<file path="config.mk">
export PLATFORM = ihp-sg13g2
export DESIGN_NAME = serial_alu_seq_flat
export DESIGN_NICKNAME = d
export VERILOG_FILES = /design/src/rtl/serial_alu_seq_if.sv /design/src/rtl/serial_alu_seq.sv /design/src/flat_wrapper.sv
export SDC_FILE = /design/constraint.sdc
export NUM_CORES = 1
export LEC_CHECK = 0
export BUFFER_PORTS_ARGS = -buffer_cell sg13g2_buf_2
export CORE_MARGIN = 25
export CORE_UTILIZATION = 55
export CTS_BUF_LIST = sg13g2_buf_4
export CTS_CLUSTER_DIAMETER = 120
export DETAILED_ROUTE_END_ITERATION = 10
export PLACE_DENSITY_LB_ADDON = 0.2
export REMOVE_ABC_BUFFERS = 1
export SLEW_MARGIN = 20
export SYNTH_ARGS = -nofsm -noshare
export SYNTH_HDL_FRONTEND = slang
export SYNTH_SLANG_ARGS = --single-unit
export TNS_END_PERCENT = 20
</file>
<file path="constraint.sdc">
create_clock -name clk -period 0.97 [get_ports clk]
set_input_delay 0.0485 -clock clk [delete_from_list [all_inputs] [get_ports clk]]
set_output_delay 0.0485 -clock clk [all_outputs]
set_load 0.01 [all_outputs]
</file>
<file path="src/rtl/serial_alu_seq_if.sv">
`default_nettype none
// ============================================================================
//  Module   : serial_alu_seq_if
//  Purpose  : Host-side request/response bundle for the bit-serial sequencer.
//  Revision : 1.0 - initial release
// ============================================================================
interface serial_alu_seq_if #(
    parameter int WIDTH = 8
);
    logic             start;
    logic [1:0]       op;
    logic [WIDTH-1:0] a;
    logic [WIDTH-1:0] b;
    logic             cin;
    logic             busy;
    logic             done;
    logic [WIDTH-1:0] result;
    logic             cout;
    logic             zero;

    modport master (
        output start, op, a, b, cin,
        input  busy, done, result, cout, zero
    );

    modport slave (
        input  start, op, a, b, cin,
        output busy, done, result, cout, zero
    );
endinterface
`default_nettype wire

</file>
<file path="src/rtl/serial_alu_seq.sv">
`default_nettype none
// ============================================================================
//  Module   : serial_alu_seq
//  Purpose  : Drives an external 1-bit ALU slice LSB-first to build a
//             WIDTH-bit result with carry and zero flags.
//  Revision : 1.0 - initial release
// ============================================================================
module serial_alu_seq #(
    parameter int WIDTH = 8
) (
    input  logic            clk,
    input  logic            rst_n,
    serial_alu_seq_if.slave host,
    output logic            alu_a,
    output logic            alu_b,
    output logic            alu_cin,
    output logic [1:0]      alu_op,
    input  logic            alu_result,
    input  logic            alu_cout
);
    localparam int              CW       = (WIDTH > 1) ? $clog2(WIDTH) : 1;
    localparam logic [CW-1:0]   c_LAST   = CW'(WIDTH - 1);
    localparam logic [1:0]      c_OP_ADD = 2'b11;

    typedef enum logic [1:0] {
        S_IDLE = 2'd0,
        S_RUN  = 2'd1,
        S_DONE = 2'd2
    } state_t;

    state_t           r_state;
    logic [WIDTH-1:0] r_a_sh;
    logic [WIDTH-1:0] r_b_sh;
    logic [WIDTH-1:0] r_res_sh;
    logic [1:0]       r_op;
    logic             r_carry;
    logic [CW-1:0]    r_cnt;

    logic [WIDTH-1:0] w_res_next;
    logic             w_carry_next;
    logic             w_run;

    // The slice's raw carry-out is only meaningful for ADD; logic ops forward 0.
    assign w_res_next   = {alu_result, r_res_sh[WIDTH-1:1]};
    assign w_carry_next = (r_op == c_OP_ADD) & alu_cout;
    assign w_run        = (r_state == S_RUN);

    assign alu_a   = w_run & r_a_sh[0];
    assign alu_b   = w_run & r_b_sh[0];
    assign alu_cin = w_run & r_carry;
    assign alu_op  = r_op;

    always_ff @(posedge clk or negedge rst_n) begin
        if (!rst_n) begin
            r_state     <= S_IDLE;
            r_a_sh      <= '0;
            r_b_sh      <= '0;
            r_res_sh    <= '0;
            r_op        <= 2'b00;
            r_carry     <= 1'b0;
            r_cnt       <= '0;
            host.busy   <= 1'b0;
            host.done   <= 1'b0;
            host.result <= '0;
            host.cout   <= 1'b0;
            host.zero   <= 1'b0;
        end else begin
            case (r_state)
                S_RUN: begin
                    r_a_sh   <= r_a_sh >> 1;
                    r_b_sh   <= r_b_sh >> 1;
                    r_res_sh <= w_res_next;
                    r_carry  <= w_carry_next;
                    if (r_cnt == c_LAST) begin
                        r_state     <= S_DONE;
                        host.busy   <= 1'b0;
                        host.done   <= 1'b1;
                        host.result <= w_res_next;
                        host.cout   <= w_carry_next;
                        host.zero   <= (w_res_next == '0);
                    end else begin
                        r_cnt <= r_cnt + CW'(1);
                    end
                end
                default: begin
                    // IDLE and DONE both accept a new request
                    host.done <= 1'b0;
                    if (host.start) begin
                        r_state   <= S_RUN;
                        r_a_sh    <= host.a;
                        r_b_sh    <= host.b;
                        r_op      <= host.op;
                        r_carry   <= host.cin;
                        r_res_sh  <= '0;
                        r_cnt     <= '0;
                        host.busy <= 1'b1;
                    end else begin
                        r_state <= S_IDLE;
                    end
                end
            endcase
        end
    end
endmodule
`default_nettype wire

</file>
<file path="src/flat_wrapper.sv">
// flat-port wrapper written by rule: the top's interface ports become plain ports
module serial_alu_seq_flat 
#(
    parameter int WIDTH = 8
)
  (clk, rst_n, alu_a, alu_b, alu_cin, alu_op, alu_result, alu_cout, host_start, host_op, host_a, host_b, host_cin, host_busy, host_done, host_result, host_cout, host_zero);
  serial_alu_seq_if #(.WIDTH(WIDTH)) host_i ();
  input  logic clk;
  input  logic rst_n;
  output logic alu_a;
  output logic alu_b;
  output logic alu_cin;
  output logic [1:0] alu_op;
  input  logic alu_result;
  input  logic alu_cout;
  input wire logic [$bits(host_i.start)-1:0] host_start;
  input wire logic [$bits(host_i.op)-1:0] host_op;
  input wire logic [$bits(host_i.a)-1:0] host_a;
  input wire logic [$bits(host_i.b)-1:0] host_b;
  input wire logic [$bits(host_i.cin)-1:0] host_cin;
  output wire logic [$bits(host_i.busy)-1:0] host_busy;
  output wire logic [$bits(host_i.done)-1:0] host_done;
  output wire logic [$bits(host_i.result)-1:0] host_result;
  output wire logic [$bits(host_i.cout)-1:0] host_cout;
  output wire logic [$bits(host_i.zero)-1:0] host_zero;
  assign host_i.start = host_start;
  assign host_i.op = host_op;
  assign host_i.a = host_a;
  assign host_i.b = host_b;
  assign host_i.cin = host_cin;
  assign host_busy = host_i.busy;
  assign host_done = host_i.done;
  assign host_result = host_i.result;
  assign host_cout = host_i.cout;
  assign host_zero = host_i.zero;
  serial_alu_seq #(.WIDTH(WIDTH)) u_core (.clk(clk), .rst_n(rst_n), .host(host_i), .alu_a(alu_a), .alu_b(alu_b), .alu_cin(alu_cin), .alu_op(alu_op), .alu_result(alu_result), .alu_cout(alu_cout));
endmodule
</file>
==> run_results.csv, run 1 <==
group,metric,value,unit
final_layout,area_growth,26.5,%
placed_design,placed_cell_area,3820,um^2
placed_design,io_buffers,40,
sta,final-setup-viol-count,3,
global_route,grt_pass1_vias,1522,
sta,hold_viol,0,
route,drc,0,
sta,worst_slew_pin_slew,0.226,ns
sta,fin_ws,-0.00141,ns
logic_synthesis,yosysMostFrequentCell,"dfrbpq_1",
clocking,htree_levels,3,
route,wl_per_cell,23.7,um
setup_path,critPathMaxStageDelay,0.18,ns
die,rows,20,
setup_path,r2r_start,"u_core.r_state[0]",
global_route,grt_start_max_net_pins,9,
logic_synthesis,ys_seq_area_share,61.7,%
logic_synthesis,ys_warn_count,1,
worst_hold_path,hold_start,"host_op[0]",
sta,setup_tns,-0.00398,ns
logic_synthesis,yosysTopAreaCell,"dfrbpq_1",
route,viasPerCell,5.55,
final_layout,fin_area,4220,um^2
die,ios,41,
logic_synthesis,yosys-top-cells-area,"dfrbpq_1 62%, nand2_1 7.6%, mux2_1 6.5%, o21ai_1 6.3%, a21oi_1 5.7%",
clocking,cts.sinks,42,
route,drt_iter0_drc,86,
sta,drv_slew,0,
sta,timing.final.crit_share,100,%
pwr,ir_drop,0.0159,V
setup_path,cpMaxStageDelayCell,"dfrbpq_1",
setup_path,required,0.92,ns
global_route,grt_first_pass_wirelength,9.91,mm
pwr,p_per_area,1460,nW/um^2
logic_synthesis,ys_types,20,
logic_synthesis,synth_common_cells,"42 x dfrbpq_1, 35 x nand2_1, 23 x o21ai_1, 21 x a21oi_1, 19 x and2_1",
setup_path,cpMostUsedCell,"buf_16",
logic_synthesis,syn_area_per_cell,18.7,um^2
sta,min_period,0.971,ns
clocking,clk_pin_slew,0.05,ns
placed_design,dp_hpwl,4.78,mm
die,core_area,5840,um^2
final_layout,num_antenna_cells,0,
setup_path,path_cells,"nor2b_2, buf_8, buf_16, buf_16, and2_1, buf_2",
outcome,violations,"setup timing",
global_route,antenna_found_initial,0,
worst_hold_path,min_path_type,"input pin to flop",
sta,fmax,1.03,GHz
clocking,clock-root-buffer,"buf_4",
clocking,max-clock-path-buffers,2,
die,taps,0,
outcome,status,"finished with violations",
setup_path,critPathKind,"flop to output pin",
clocking,tritoncts,"done",
route,vias,1455,
logic_synthesis,synth_top_area_share,61.7,%
sta,max_slew_margin,91.0,%
setup_path,worst-path-max-fanout,7,
route,ant_nets,0,
route,finalWirelength,6.21,mm
setup_path,path_buf_inv,4,
die,start_util,57.1,%
pwr,leakagePower,132,nW
logic_synthesis,ys_ff_latch,42,
final_layout,nNetsFinal,282,
logic_synthesis,synth_ff_type,"dfrbpq_1",
global_route,grt_usage,5.60,%
die,die_w,128,um
setup_path,endpoint_kind,"output pin",
sta,fanout_violations,0,
final_layout,layout-drive-gt1-share,23.3,%
sta,rsz0062_at_grt,"yes",
setup_path,worst_ep_arrival_time,0.92,ns
placed_design,gp_congestion,0.499,
die,fp.dieArea,16400,um^2
global_route,grt_overflow_total,0,
run,max_cap_viol_count,0,
setup_path,cp-start-kind,"flop",
logic_synthesis,synthCells,178,
sta,fin_skew,0.00468,ns
setup_path,worstSetupStartpoint,"u_core.r_state[0]",
clocking,clk_latency,0.23,ns
route,dr.pass1.iters,4,
logic_synthesis,synth_area,3340,um^2
die,die_h,128,um
clocking,cts_buffers,9,
setup_path,critical-path-top-delay-family,"buffers and inverters",
final cells by class:
class | instances | area (um^2)
Clock inverter | 6 | 32.7
Fill cell | 263 | 1620
Multi-Input combinational cell | 121 | 1160
Timing Repair Buffer | 80 | 815
Inverter | 4 | 23.6
Sequential cell | 42 | 2060
Clock buffer | 9 | 131
cell families after synthesis:
logic type,count (synthesis),synth area share (%)
buffers and inverters,15,3.53
AND/OR/NAND/NOR,63,15.6
XOR/XNOR,1,0.435
multiplexers,12,6.53
flip-flops,42,61.7
AO/OA/AOI/OAI,45,12.3
path summary, 6_finish.rpt:
check / cells past startpoint / end / slack, ns
setup / recovery: 6 / alu_b / -0.001
hold reg to reg: 2 / u_core.r_b_sh[4] / 0.29
min in group asynchronous: 1 / u_core.host.busy / 0.06
hold / removal: 2 / u_core.alu_op[0] / 0.02
setup reg to reg: 6 / u_core.host.result[7] / -0.001
max in group asynchronous: 2 / u_core.r_a_sh[3] / 0.62
power breakdown:
group,total [mW],switching [mW],internal (mW)
Sequential,3.62,0.290,3.33
Clock,0.746,0.387,0.359
Combinational,1.78,0.808,0.970
layer usage:
metal   GRT usage (%)  routed length, um
Metal5              0                  0
Metal4              0                 69
Metal2           15.2               3590
Metal3           8.02               2540
sequential cells by signal (all words and copies together), names as in the netlist:
name	count
u_core.host.busy	1
u_core.r_res_sh	7
u_core.r_state	1
u_core.r_b_sh	8
u_core.r_a_sh	8
u_core.host.done	1
u_core.host.cout	1
u_core.r_cnt	3
u_core.host.zero	1
u_core.r_carry	1
u_core.alu_op	2
u_core.host.result	8
metrics by stage:
stage                     total power, mW  hold slack [ns]  setup slack (ns)  cells  util (%)
after CTS                            6.10          0.00378           -0.0146    256      71.1
after global placement               5.01            0.224            0.0782    234      65.5
after floorplan                      4.40            0.144            -0.876    167         -
after global routing                 6.49          0.00441           -0.0795    262      72.2
final                                6.15           0.0238          -0.00141    262      72.2
after detailed placement             5.12            0.229            0.0355    234      65.5
cell usage in the layout (no fill, tap or decap):
cell type | synthesis | routed
nor2b_2 | 1 | 1
nor2_1 | 1 | 1
dlygate4sd3_1 | 0 | 4
buf_1 | 6 | 26
buf_8 | 0 | 2
a21oi_1 | 21 | 21
and2_1 | 19 | 19
nand4_1 | 1 | 1
nor4_1 | 2 | 2
dfrbpq_1 | 42 | 42
buf_2 | 4 | 45
buf_16 | 0 | 2
a22oi_1 | 1 | 1
and3_1 | 1 | 1
nand2b_1 | 1 | 1
nand3_1 | 2 | 2
inv_2 | 1 | 1
mux2_1 | 12 | 12
inv_1 | 3 | 9
nand2_1 | 35 | 35
xor2_1 | 1 | 1
o21ai_1 | 23 | 23
buf_4 | 1 | 10
timing repair:
action                                 in CTS  in global routing
setup endpoints to repair                   3                 20
endpoints found under the hold margin       3                  1
cloned                                      0                  0
pin swaps                                   1                  1
resized for setup                          10                  5
setup buffers                               4                  5
hold buffers                                3                  1
worst register-to-register path, stage by stage (launching register included):
cell,delay (ns)
dfrbpq_1,0.18
nor2b_2,0.13
buf_1,0.09
nand4_1,0.11
buf_2,0.12
buf_8,0.09
mux2_1,0.14
(Power assumes the default switching activity.)
==> run 2: changes to the inputs <==
--- a/config.mk
+++ b/config.mk
@@ -9,10 +9,10 @@
 export CORE_MARGIN = 25
 export CORE_UTILIZATION = 55
 export CTS_BUF_LIST = sg13g2_buf_4
-export CTS_CLUSTER_DIAMETER = 120
 export DETAILED_ROUTE_END_ITERATION = 10
 export PLACE_DENSITY_LB_ADDON = 0.2
 export REMOVE_ABC_BUFFERS = 1
+export SKIP_CTS_REPAIR_TIMING = 1
 export SLEW_MARGIN = 20
 export SYNTH_ARGS = -nofsm -noshare
 export SYNTH_HDL_FRONTEND = slang
==> run_results.csv, run 2 (synthesis results as in run 1) <==
group,metric,value,unit
pwr,ir_drop,0.0191,V
global_route,grt_overflow_total,0,
sta,timing.final.crit_share,102,%
route,finalWirelength,6.24,mm
die,die_w,128,um
clocking,cts.sinks,42,
sta,hold_viol,0,
placed_design,gp_congestion,0.499,
sta,rsz0062_at_grt,"yes",
pwr,switching_share,24.1,%
pwr,pwr-share-comb,28.7,%
route,routed-wl-metal4,90,um
sta,final-setup-viol-count,4,
setup_path,worst_ep_arrival_time,0.94,ns
placed_design,placed_cell_area,3820,um^2
pwr,seq_power_share,59.2,%
clocking,clk_latency,0.23,ns
placed_design,numPlacedInstances,234,
outcome,status,"finished with violations",
sta,whs,0.0256,ns
route,dr.pass1.iters,4,
die,taps,0,
sta,max_slew_margin,91.1,%
sta,setup_tns,-0.0435,ns
placed_design,dp_hpwl,4.78,mm
pwr,p_per_area,1450,nW/um^2
global_route,grt_usage,5.44,%
pwr,p_total,6.12,mW
route,vias,1462,
pwr,switching_power,1.48,mW
placed_design,io_buffers,40,
setup_path,worst-path-max-fanout,7,
setup_path,cp-start-kind,"flop",
final_layout,layout-drive-gt1-share,22.6,%
route,metal3_length,2.55,mm
pwr,cell_internal_pwr,4.65,mW
run,max_cap_viol_count,0,
route,metal2_length,3.60,mm
clocking,tritoncts,"done",
sta,min_period,0.987,ns
clocking,htree_levels,3,
die,start_util,57.1,%
sta,fin_ws,-0.0174,ns
sta,drv_slew,0,
route,viasPerCell,5.60,
final_layout,nNetsFinal,281,
final_layout,fin_area,4210,um^2
outcome,violations,"setup timing",
sta,fmax,1.01,GHz
final_layout,reg_top3,"u_core.host.result (8), u_core.r_a_sh (8), u_core.r_b_sh (8)",
route,drt_iter0_drc,107,
sta,fanout_violations,0,
final_layout,layout_commonest_cell,"buf_2",
final_layout,final_cell_mix,"42 x buf_2, 41 x dfrbpq_1, 35 x nand2_1, 28 x buf_1, 23 x o21ai_1",
final_layout,num_antenna_cells,0,
final_layout,instances_no_fill,261,
clocking,clk_pin_slew,0.04,ns
route,drc,0,
die,die_h,128,um
route,wl_per_cell,23.9,um
global_route,grt_pass1_vias,1486,
global_route,grt_start_max_net_pins,9,
final_layout,area_growth,26.2,%
setup_path,required,0.92,ns
die,fp.dieArea,16400,um^2
pwr,p_clk_share,12.2,%
clocking,max-clock-path-buffers,2,
clocking,clock-root-buffer,"buf_4",
placed_design,dp_slack,0.0355,ns
final_layout,final_util,72.0,%
sta,fin_skew,0.00453,ns
clocking,cts_buffers,9,
die,rows,20,
global_route,antenna_found_initial,0,
setup_path,endpoint_kind,"output pin",
die,ios,41,
sta,worst_slew_pin_slew,0.223,ns
die,core_area,5840,um^2
global_route,grt_first_pass_wirelength,9.60,mm
worst_hold_path,min_path_type,"input pin to flop",
route,ant_nets,0,
setup_path,critPathKind,"flop to output pin",
pwr,leakagePower,132,nW
[run 2: cell count changes in the layout (fill, tap and decap cells not counted), sizes merged]
cell / delta
buf: -1
[run 2: final timing paths]
check | end | from | slack, ns | depth (start not counted)
min reg2reg | u_core.r_b_sh[4] | u_core.r_b_sh[5] | 0.29 | 2
max | alu_a | u_core.r_state[0] | -0.02 | 6
min | u_core.alu_op[0] | host_op[0] | 0.03 | 2
min in group asynchronous | u_core.host.busy | rst_n | 0.06 | 1
max in group asynchronous | u_core.r_a_sh[3] | rst_n | 0.61 | 2
max reg2reg | u_core.host.result[7] | u_core.r_state[0] | 0 | 6
[run 2: critical path: stages, from the launching register on]
cell,delay [ns]
dfrbpq_2,0.19
nor2b_2,0.13
buf_8,0.10
buf_16,0.07
buf_16,0.06
and2_1,0.08
buf_2,0.08
[run 2: power by group through the flow]
stage / registers [mW] / logic, mW / clock network (mW)
floorplan: 3.61 / 0.788 / 0
global placement: 3.62 / 1.40 / 0
detailed placement: 3.65 / 1.47 / 0
CTS: 3.63 / 1.47 / 0.767
global route: 3.69 / 1.94 / 0.835
finish: 3.62 / 1.76 / 0.745
[run 2: layer usage]
layer / part of all wire, % / GRT usage [%]
Metal2: 58 / 14.6
Metal3: 41 / 7.93
Metal4: 1.4 / 0
Metal5: 0 / 0
[run 2: cell type report]
| cell class | instances | area (um^2) |
|---|---|---|
| repair buffers | 79 | 802 |
| fillers | 268 | 1630 |
| clock inverters | 6 | 32.7 |
| inverters | 4 | 23.6 |
| clock buffers | 9 | 131 |
| multi-input cells | 121 | 1160 |
| flip-flops and latches | 42 | 2060 |
